`config.mk`:
```
export PLATFORM = asap7
export DESIGN_NAME = ex_mem_stage
export DESIGN_NICKNAME = d
export VERILOG_FILES = /design/src/rtl/ex_mem_stage.sv
export SDC_FILE = /design/constraint.sdc
export NUM_CORES = 1
export LEC_CHECK = 0
export BUFFER_PORTS_ARGS = -buffer_cell BUFx2_ASAP7_75t_R
export CAP_MARGIN = 5
export CORE_UTILIZATION = 55
export CORNER = BC
export CTS_BUF_LIST = BUFx8_ASAP7_75t_R
export DETAILED_ROUTE_END_ITERATION = 12
export PLACE_DENSITY_LB_ADDON = 0.15
export SLEW_MARGIN = 40
export SYNTH_ARGS = -nofsm -noshare
export SYNTH_HDL_FRONTEND = slang
export SYNTH_SLANG_ARGS = --single-unit
```
`constraint.sdc`:
```
# times in ps, capacitances in fF
create_clock -name clock -period 650 [get_ports clock]
set_input_delay 65 -clock clock [delete_from_list [all_inputs] [get_ports clock]]
set_output_delay 65 -clock clock [all_outputs]
set_load 2 [all_outputs]
```
`src/rtl/ex_mem_stage.sv`:
```
// ---------------------------------------------------------------------------
// ex_mem_stage
//
// Execute stage followed by the EX/MEM pipeline register. It takes the
// ID/EX register outputs and decodes the ALU operation from EX_ALU_Op and the
// funct bits. It then computes the ALU result, the zero flag and the branch
// target, and registers all of them together with the WB/M control bits for
// the MEM stage. The hazard unit can hold the register (stall) or load a
// bubble into it (flush).
//
// Optional feature macro: FWD_EN
//   When defined, operands A and B pass through a forwarding mux. The EX/MEM
//   register has first priority and the MEM/WB write-back has second.
//   Register x0 is never forwarded.
//   When undefined, rs1, rs2, wb_rd, wb_reg_write and wb_data are ignored.
//
// Ports
//   clock               clock, all state updates on the rising edge
//   reset               synchronous, active-low clear of every output
//   stall               hold all EX/MEM outputs
//   flush               load a bubble (control outputs 0, data still loads)
//   pc_address          PC of the instruction in EX
//   read_data1/2        rs1 / rs2 values from ID/EX
//   imm                 sign-extended immediate (byte offset for branches)
//   funct_inst_bits     {funct7[5], funct3}
//   rd, rs1, rs2        destination and source register indices
//   WB_*, M_*           pass-through control bits
//   EX_ALU_Op           00 add, 01 sub, 10 funct-decoded, 11 add
//   EX_ALU_Src          0 = operand B is rs2, 1 = operand B is imm
//   wb_rd/wb_reg_write/wb_data   MEM/WB write-back (forwarding only)
//   out_*               registered EX/MEM results
//   *_out               registered control bits
// ---------------------------------------------------------------------------
module ex_mem_stage #(
    parameter int XLEN = 32
) (
    input  logic            clock,
    input  logic            reset,
    input  logic            stall,
    input  logic            flush,
    input  logic [XLEN-1:0] pc_address,
    input  logic [XLEN-1:0] read_data1,
    input  logic [XLEN-1:0] read_data2,
    input  logic [XLEN-1:0] imm,
    input  logic [3:0]      funct_inst_bits,
    input  logic [4:0]      rd,
    input  logic [4:0]      rs1,
    input  logic [4:0]      rs2,
    input  logic            WB_reg_write,
    input  logic            WB_mem_to_reg,
    input  logic            M_branch,
    input  logic            M_mem_read,
    input  logic            M_mem_write,
    input  logic [1:0]      EX_ALU_Op,
    input  logic            EX_ALU_Src,
    input  logic [4:0]      wb_rd,
    input  logic            wb_reg_write,
    input  logic [XLEN-1:0] wb_data,
    output logic [XLEN-1:0] out_alu_result,
    output logic            out_zero,
    output logic [XLEN-1:0] out_write_data,
    output logic [XLEN-1:0] out_branch_target,
    output logic [4:0]      out_rd,
    output logic            WB_reg_write_out,
    output logic            WB_mem_to_reg_out,
    output logic            M_branch_out,
    output logic            M_mem_read_out,
    output logic            M_mem_write_out
);

    typedef enum logic [3:0] {
        ALU_ADD,
        ALU_SUB,
        ALU_AND,
        ALU_OR,
        ALU_XOR,
        ALU_SLL,
        ALU_SRL,
        ALU_SRA,
        ALU_SLT,
        ALU_SLTU
    } alu_ctrl_e;

    alu_ctrl_e       alu_ctrl;
    logic [XLEN-1:0] operand_a;
    logic [XLEN-1:0] operand_b_reg;
    logic [XLEN-1:0] operand_b;
    logic [XLEN-1:0] alu_result;
    logic [XLEN-1:0] branch_target;
    logic [4:0]      shamt;

`ifdef FWD_EN
    // Operand forwarding. The instruction currently sitting in EX/MEM is
    // younger than the one in MEM/WB, so it wins when both target the same
    // register. Operand B is forwarded before the immediate select, so store
    // data also sees the forwarded value.
    always_comb begin
        operand_a = read_data1;
        if (WB_reg_write_out && (out_rd != 5'd0) && (out_rd == rs1)) begin
            operand_a = out_alu_result;
        end else if (wb_reg_write && (wb_rd != 5'd0) && (wb_rd == rs1)) begin
            operand_a = wb_data;
        end

        operand_b_reg = read_data2;
        if (WB_reg_write_out && (out_rd != 5'd0) && (out_rd == rs2)) begin
            operand_b_reg = out_alu_result;
        end else if (wb_reg_write && (wb_rd != 5'd0) && (wb_rd == rs2)) begin
            operand_b_reg = wb_data;
        end
    end
`else
    assign operand_a     = read_data1;
    assign operand_b_reg = read_data2;

    // The forwarding inputs stay on the port list so that both builds share
    // one interface. They are gathered here only so they do not dangle.
    logic unused_fwd_inputs;
    assign unused_fwd_inputs = ^{rs1, rs2, wb_rd, wb_reg_write, wb_data};
`endif

    assign operand_b     = EX_ALU_Src ? imm : operand_b_reg;
    assign shamt         = operand_b[4:0];
    assign branch_target = pc_address + imm;

    // ALU control decode. Funct code 1000 means sub only for R-type
    // (EX_ALU_Src == 0). With an immediate it is an addi whose imm[10] bit
    // happens to be set. Unlisted codes fall back to add.
    always_comb begin
        alu_ctrl = ALU_ADD;
        case (EX_ALU_Op)
            2'b01: alu_ctrl = ALU_SUB;
            2'b10: begin
                case (funct_inst_bits)
                    4'b0000: alu_ctrl = ALU_ADD;
                    4'b1000: alu_ctrl = EX_ALU_Src ? ALU_ADD : ALU_SUB;
                    4'b0111: alu_ctrl = ALU_AND;
                    4'b0110: alu_ctrl = ALU_OR;
                    4'b0100: alu_ctrl = ALU_XOR;
                    4'b0001: alu_ctrl = ALU_SLL;
                    4'b0101: alu_ctrl = ALU_SRL;
                    4'b1101: alu_ctrl = ALU_SRA;
                    4'b0010: alu_ctrl = ALU_SLT;
                    4'b0011: alu_ctrl = ALU_SLTU;
                    default: alu_ctrl = ALU_ADD;
                endcase
            end
            default: alu_ctrl = ALU_ADD;
        endcase
    end

    // ALU datapath. All arithmetic wraps. The set-less-than results are
    // a single bit zero-extended to the full width.
    always_comb begin
        alu_result = '0;
        case (alu_ctrl)
            ALU_ADD:  alu_result = operand_a + operand_b;
            ALU_SUB:  alu_result = operand_a - operand_b;
            ALU_AND:  alu_result = operand_a & operand_b;
            ALU_OR:   alu_result = operand_a | operand_b;
            ALU_XOR:  alu_result = operand_a ^ operand_b;
            ALU_SLL:  alu_result = operand_a << shamt;
            ALU_SRL:  alu_result = operand_a >> shamt;
            ALU_SRA:  alu_result = $signed(operand_a) >>> shamt;
            ALU_SLT:  alu_result = {{(XLEN-1){1'b0}}, $signed(operand_a) < $signed(operand_b)};
            ALU_SLTU: alu_result = {{(XLEN-1){1'b0}}, operand_a < operand_b};
            default:  alu_result = operand_a + operand_b;
        endcase
    end

    // EX/MEM register. Reset beats flush, and flush beats stall. A flush
    // still loads the computed data so that the only effect of the bubble is
    // that every control bit is cleared.
    always_ff @(posedge clock) begin
        if (!reset) begin
            out_alu_result    <= '0;
            out_zero          <= 1'b0;
            out_write_data    <= '0;
            out_branch_target <= '0;
            out_rd            <= 5'd0;
            WB_reg_write_out  <= 1'b0;
            WB_mem_to_reg_out <= 1'b0;
            M_branch_out      <= 1'b0;
            M_mem_read_out    <= 1'b0;
            M_mem_write_out   <= 1'b0;
        end else if (flush || !stall) begin
            out_alu_result    <= alu_result;
            out_zero          <= (alu_result == '0);
            out_write_data    <= operand_b_reg;
            out_branch_target <= branch_target;
            out_rd            <= rd;
            WB_reg_write_out  <= flush ? 1'b0 : WB_reg_write;
            WB_mem_to_reg_out <= flush ? 1'b0 : WB_mem_to_reg;
            M_branch_out      <= flush ? 1'b0 : M_branch;
            M_mem_read_out    <= flush ? 1'b0 : M_mem_read;
            M_mem_write_out   <= flush ? 1'b0 : M_mem_write;
        end
    end

endmodule

```
==> metrics.md, run 1 <==
| Metric | Value |
|---|---|
| Die area | `554 um2` |
| Final GP Congestion | `0.687` |
| Total GRT Usage | `16.8%` |
| Hold path cells | `1` |
| Top cell type's share of synthesized area | `12.2%` |
| H-Tree Depth | `3` |
| Count leader, synth | `AO21x1` |
| #FFs+latches synth | `107` |
| Min Clock Period, post-route | `566 ps` |
| Post-layout util | `58.7%` |
| Chip width | `23.5 um` |
| Cts repair resizes | `0` |
| DR pass1 iterations | `4` |
| Placed cell count | `2507` |
| Max cap viols | `0` |
| Clk sinks | `107` |
| Via density | `9.51` |
| Number of global-route vias before repair | `20200` |
| Hold Buf Count CTS | `0` |
| Highest Clock Rate | `1770 MHz` |
| Hold Fails Final Rpt | `0` |
| Unrepaired setup endpoints after global routing | `false` |
| Sequential element share of the synthesized area | `12.2%` |
| Ranking of synthesized cells by area | `DFFHQNx1, OA211x2, AO21x1, AND2x2, MAJx2` |
| Post-route insts no fill | `2524` |
| Ports | `304` |
| Root Buffer | `BUFx8` |
| Syn nets | `2452` |
| CORE AREA | `458 um2` |
| Worst Setup End Kind | `register` |
| Multi-input gate area | `201 um2` |
| Final ANT Viol Nets | `0` |
| Critical Path AT | `603 ps` |
| Critical R2R Launch | `out_branch_target[4]` |
| Syn-to-layout area delta | `5.43%` |
| Avg Cell Area, Syn | `0.113 um2` |
| Leakage | `179 nW` |
| Initial Util | `55.7%` |
| Worst r2r path cells | `4` |
| Die Y-Extent | `23.5 um` |
| First-pass GRT wire length | `11800 um` |
| # DRC | `0` |
| Crit-path max FO | `93` |
| DP HPWL | `6420 um` |
| CP Launch Type | `input pin` |
| M3 routed WL | `3890 um` |
| Cell taking the most area after synthesis | `DFFHQNx1` |
| Final Max Tran Viols | `0` |
| Via count | `24000` |
| Fill cells | `2628` |
| Post-synth top flop | `DFFHQNx1` |
| Clock slew at reported path FFs | `15 ps` |
| Avg WL per Cell | `3.23 um` |
| WS Path Type | `input pin to register` |
| Synthesized area | `255 um2` |
| Synth unique cells | `48` |
| Core Rows | `79` |
| # nets final | `2563` |
| Hold EP | `out_alu_result[7]` |
| Diodes inserted | `0` |
| M4 Routed Length | `1180 um` |
| Worst-Skew Late Latency | `44 ps` |
| Grt total ovfl | `0` |
| Slew HR | `27.7%` |
| Status | `finished clean` |
| M2 Wirelength | `2740 um` |
| Register area | `31.2 um2` |
| CTS Buffer Depth | `2` |
| Synth Warn # | `1` |
| P per Cell Area | `4810 nW/um2` |
| Final hold slack | `41.5 ps` |
| Num CTS Buffers | `9` |
| Worst slew pin tran | `231 ps` |
| Cells after Synth | `2251` |
| Share of layout cells above drive strength 1 | `49.0%` |
| Hold_sp | `out_alu_result[7]` |
| Peak VDD IR | `2.50 mV` |
| Worst r2r dst | `out_branch_target[4]` |
| Hold WC Path Type | `register to register` |
| Setup Skew | `0 ps` |
| Required time of the critical path | `687 ps` |
| Fin Setup TNS | `0 ps` |
| # setup viols final | `0` |
| Initial drt markers | `794` |
| Reg2Reg Setup Slack | `553 ps` |
| Port Buffer Count | `255` |
| Synth cell count leaders | `AO21x1, OA211x2, AND2x2` |
| Routed WL | `8160 um` |
| Tcrit/Tclk final | `87.1%` |
| Post-CTS Setup Inserts | `0` |
| Synth async-reset ratio | `0%` |
| Largest net degree at the start of global routing | `94` |
| CTS tree | `done` |
## worst max-delay path, stage by stage
cell and delay, ps:
BUFx2 30, NAND2x2 49, OAI21x1 24, BUFx6f 26
NAND2x1 41, FAx1 32, MAJx2 31, MAJx2 23
AO21x1 28, AOI21x1 21, NOR2x1 16, XNOR2x2 21
AOI221x1 21, AND5x1 36, AND4x1 26, AND5x1 30
AO32x2 21
## state kept, by name (all words and copies together) (netlist names)
signal,count
out_alu_result,32
out_branch_target,32
M_mem_write_out,1
M_branch_out,1
M_mem_read_out,1
WB_mem_to_reg_out,1
out_rd,5
out_zero,1
WB_reg_write_out,1
out_write_data,32
## stage by stage
step	worst slack [ps]	area, um2	total power, mW
6_report	83.9	269	1.29
5_1_grt	100	269	1.32
4_1_cts	121	268	1.28
3_5_place_dp	67.3	266	1.13
3_3_place_gp	72.4	266	1.12
2_1_floorplan	147	255	0.992
## routing by layer
layer / vias to the layer above / share of wire [%] / track usage [%]
M3: 2141 / 48 / 33.8
M7: - / 0.049 / 0
M4: 309 / 15 / 6.05
M1: 8484 / - / -
M2: 13000 / 34 / 37.7
M5: 23 / 4.0 / 4.05
M6: 6 / 0.22 / 0.133
## report_power, final
part           switching, mW  internal (mW)  total (mW)
clock                 0.0919         0.0682       0.160
combinational          0.444          0.395       0.840
sequential           0.00901          0.284       0.293
## final cells by class
type                    instances  area share (%)
well taps                     158            1.71
inverters                     182            2.96
clock buffers                   9           0.585
multi-input cells            1777            74.8
clock inverters                 6           0.184
repair buffers                285            8.12
flip-flops and latches        107            11.6
## worst max-delay path by stage
stage	start	end	slack, ps	depth (start not counted)
floorplan	EX_ALU_Src	out_zero	147	23
finish	EX_ALU_Src	out_zero	84	17
global route	EX_ALU_Src	out_zero	100	22
detailed placement	EX_ALU_Src	out_zero	67	22
CTS	EX_ALU_Src	out_zero	121	22
global placement	EX_ALU_Src	out_zero	72	22
## layout by cell type (no fill, tap or decap), types with 11 or more instances in the layout
cell / synthesis / routed
BUFx2: 154 / 255
AO221x1: 49 / 49
AOI221x1: 14 / 14
AO21x1: 270 / 270
AOI21x1: 64 / 64
AND3x1: 82 / 82
OA211x2: 208 / 208
AOI211x1: 35 / 35
OAI21x1: 35 / 35
DFFHQNx1: 107 / 107
NAND2x1: 102 / 101
AO22x1: 15 / 15
OR3x1: 77 / 77
AND5x1: 11 / 11
AO32x1: 26 / 26
AO211x2: 24 / 24
BUFx3: 20 / 24
MAJx2: 108 / 108
OA22x2: 23 / 23
INVx1: 181 / 181
XOR2x2: 53 / 53
AND4x1: 31 / 31
OR2x2: 44 / 44
XNOR2x2: 78 / 78
OA21x2: 86 / 86
OR4x1: 12 / 12
AND2x2: 200 / 200
NOR2x1: 41 / 41
OAI22x1: 24 / 24
## cell families (layout without fill, tap and decap cells)
group | after synthesis | after routing | synth area share, %
compound gates | 910 | 910 | 42.4
simple gates | 623 | 623 | 22.3
buf+inv | 367 | 482 | 8.90
xor+xnor | 132 | 132 | 8.30
fa+ha+maj | 112 | 112 | 5.87
flops | 107 | 107 | 12.2
Note: power is estimated with default switching activity, not from simulation.
==> run 2: changes to the inputs <==
--- a/config.mk
+++ b/config.mk
@@ -7,11 +7,13 @@
 export LEC_CHECK = 0
 export BUFFER_PORTS_ARGS = -buffer_cell BUFx2_ASAP7_75t_R
 export CAP_MARGIN = 5
-export CORE_UTILIZATION = 55
+export CORE_UTILIZATION = 54
 export CORNER = BC
 export CTS_BUF_LIST = BUFx8_ASAP7_75t_R
 export DETAILED_ROUTE_END_ITERATION = 12
 export PLACE_DENSITY_LB_ADDON = 0.15
+export RECOVER_POWER = 25
+export SKIP_LAST_GASP = 1
 export SLEW_MARGIN = 40
 export SYNTH_ARGS = -nofsm -noshare
 export SYNTH_HDL_FRONTEND = slang
==> constraint.sdc (replaced) <==
# times in ps, capacitances in fF
create_clock -name clock -period 460 [get_ports clock]
set_input_delay 46 -clock clock [delete_from_list [all_inputs] [get_ports clock]]
set_output_delay 46 -clock clock [all_outputs]
set_load 2 [all_outputs]
==> metrics.md, run 2 (synthesis results as in run 1) <==
| Metric | Value |
|---|---|
| Status | `finished clean` |
| Worst Setup End Kind | `register` |
| Worst setup margin | `20.0 ps` |
| CP Launch Type | `input pin` |
| CP max stage cell | `OA211x2` |
| CTS Buffer Depth | `2` |
| Final hold slack | `16.7 ps` |
| Max cap viols | `0` |
| Clk sinks | `107` |
| Sw frac | `41.6%` |
| DP HPWL | `7020 um` |
| Biggest regs | `out_alu_result x32, out_branch_target x32, out_write_data x32` |
| Die Y-Extent | `23.7 um` |
| Min Clock Period, post-route | `440 ps` |
| Final Max Tran Viols | `0` |
| Routed WL | `8560 um` |
| Leakage | `199 nW` |
| # nets final | `2834` |
| Worst Path Buf+Inv | `4` |
| Reg2Reg Setup Slack | `364 ps` |
| Die area | `563 um2` |
| Setup Skew | `0 ps` |
| Initial drt markers | `638` |
| Hold Fails Final Rpt | `0` |
| Clock network power share | `13.5%` |
| First-pass GRT wire length | `12500 um` |
| # DRC | `0` |
| Port Buffer Count | `255` |
| Cell Chain, Critical Path | `BUFx2, BUFx6f, BUFx3, BUFx3, OA211x2, AO21x1, AO32x1, AOI22x1, OA21x2, AO221x1, AND4x1, AND4x1, AND5x1, AND4x1, AND5x1, AO32x2` |
| Initial Util | `54.4%` |
| Internal power | `1.18 mW` |
| # setup viols final | `0` |
| Net Switching | `0.840 mW` |
| Worst slew pin tran | `198 ps` |
| Critical R2R Launch | `out_branch_target[26]` |
| Fin area | `295 um2` |
| Delay-heaviest family, CP | `compound AO/OA/AOI/OAI gates` |
| H-Tree Depth | `3` |
| Slew HR | `38.2%` |
| Placement Cell Area | `292 um2` |
| CP peak stage delay | `42 ps` |
| Final ANT Viol Nets | `0` |
| Number of global-route vias before repair | `21700` |
| Total GRT Usage | `17.6%` |
| Share of layout cells above drive strength 1 | `54.3%` |
| Post-route insts no fill | `2798` |
| DR pass1 iterations | `4` |
| Tcrit/Tclk final | `95.7%` |
| Grt total ovfl | `0` |
| Worst path most repeated cell | `AND4x1` |
| Critical Path AT | `480 ps` |
| Syn-to-layout area delta | `15.6%` |
| Ports | `304` |
| Avg WL per Cell | `3.06 um` |
| CTS tree | `done` |
| Worst setup endpoint | `out_zero` |
| Required time of the critical path | `500 ps` |
| Cts repair resizes | `0` |
| Highest Clock Rate | `2270 MHz` |
| Via count | `25400` |
| Worst r2r path cells | `4` |
| Largest net degree at the start of global routing | `96` |
| Hold WC Path Type | `input pin to register` |
| Root Buffer | `BUFx8` |
| Post-CTS Setup Inserts | `0` |
| Via density | `9.08` |
| Chip width | `23.7 um` |
| Hold Buf Count CTS | `0` |
| Design Power | `2.02 mW` |
| WS Path Type | `input pin to register` |
| Worst setup startpoint | `EX_ALU_Src` |
| Commonest non-fill, non-tap cell in the layout | `BUFx3` |
| Peak VDD IR | `4.60 mV` |
| Clock slew at reported path FFs | `25 ps` |
| P per Cell Area | `6850 nW/um2` |
| Worst-Skew Late Latency | `51 ps` |
| CORE AREA | `469 um2` |
| Most frequent cells in the layout | `BUFx3, AO21x1, BUFx2, OA211x2, AND2x2` |
| Core Rows | `80` |
| Combinational Power Share | `66.1%` |
| Unrepaired setup endpoints after global routing | `false` |
| Place WS | `-29.8 ps` |
| Worst r2r dst | `out_branch_target[26]` |
| Sequential share of power | `20.4%` |
| Diodes inserted | `0` |
| Num CTS Buffers | `9` |
| Crit-path max FO | `37` |
| Placed cell count | `2782` |
| CP Depth | `16` |
| Final GP Congestion | `0.707` |
==> run 2: cell count changes in the layout (fill, tap and decap cells not counted), sizes merged <==
cell and change:
INV -3, CKINVDC +4, BUF +271
==> run 2: worst min path at each step <==
stage | from | end | slack [ps] | depth (start not counted)
floorplan | out_alu_result[17] | out_alu_result[17] | 39 | 1
global placement | out_alu_result[7] | out_alu_result[7] | 40 | 1
detailed placement | out_alu_result[7] | out_alu_result[7] | 41 | 1
CTS | M_branch | M_branch_out | 17 | 3
global route | M_branch | M_branch_out | 15 | 3
finish | M_branch | M_branch_out | 17 | 3
==> run 2: cell type report <==
cell class / instances / area, um2
Fill cell: 2638 / 174
Inverter: 182 / 7.98
Tap cell: 160 / 4.67
Clock buffer: 9 / 1.57
Timing Repair Buffer: 556 / 46.4
Multi-Input combinational cell: 1777 / 201
Sequential cell: 107 / 31.2
Clock inverter: 7 / 1.76
==> run 2: tightest hold or removal path, delay by kind of cell <==
family                 cells  cell delay [ps]
AND/OR/NAND/NOR            1               13
buffers and inverters      1               10
AO/OA/AOI/OAI              1               12
==> run 2: power by group through the flow <==
stage	Sequential, mW	Combinational (mW)	Clock [mW]
3_5_place_dp	0.426	1.32	0
6_report	0.413	1.34	0.272
3_3_place_gp	0.425	1.31	0
4_1_cts	0.414	1.32	0.272
5_1_grt	0.415	1.37	0.281
2_1_floorplan	0.424	0.980	0
==> run 2: routing by layer <==
metal / share of wire (%) / routed length, um / up-vias / global-route usage [%]
M2: 32 / 2730 / 13500 / 38.5
M5: 4.5 / 384 / 16 / 3.70
M6: 0.093 / 8 / 0 / 0
M1: - / - / 9026 / -
M4: 16 / 1360 / 374 / 6.38
M3: 48 / 4080 / 2489 / 36.7
M7: 0 / 0 / - / 0
==> run 2: stage by stage <==
| stage | setup TNS (ps) | util (%) |
|---|---|---|
| 6_report | 0 | 62.9 |
| 5_1_grt | 0 | 62.9 |
| 4_1_cts | 0 | 62.9 |
| 3_5_place_dp | -38.9 | 62.2 |
| 3_3_place_gp | -33.0 | 62.2 |
| 2_1_floorplan | -8.61 | - |
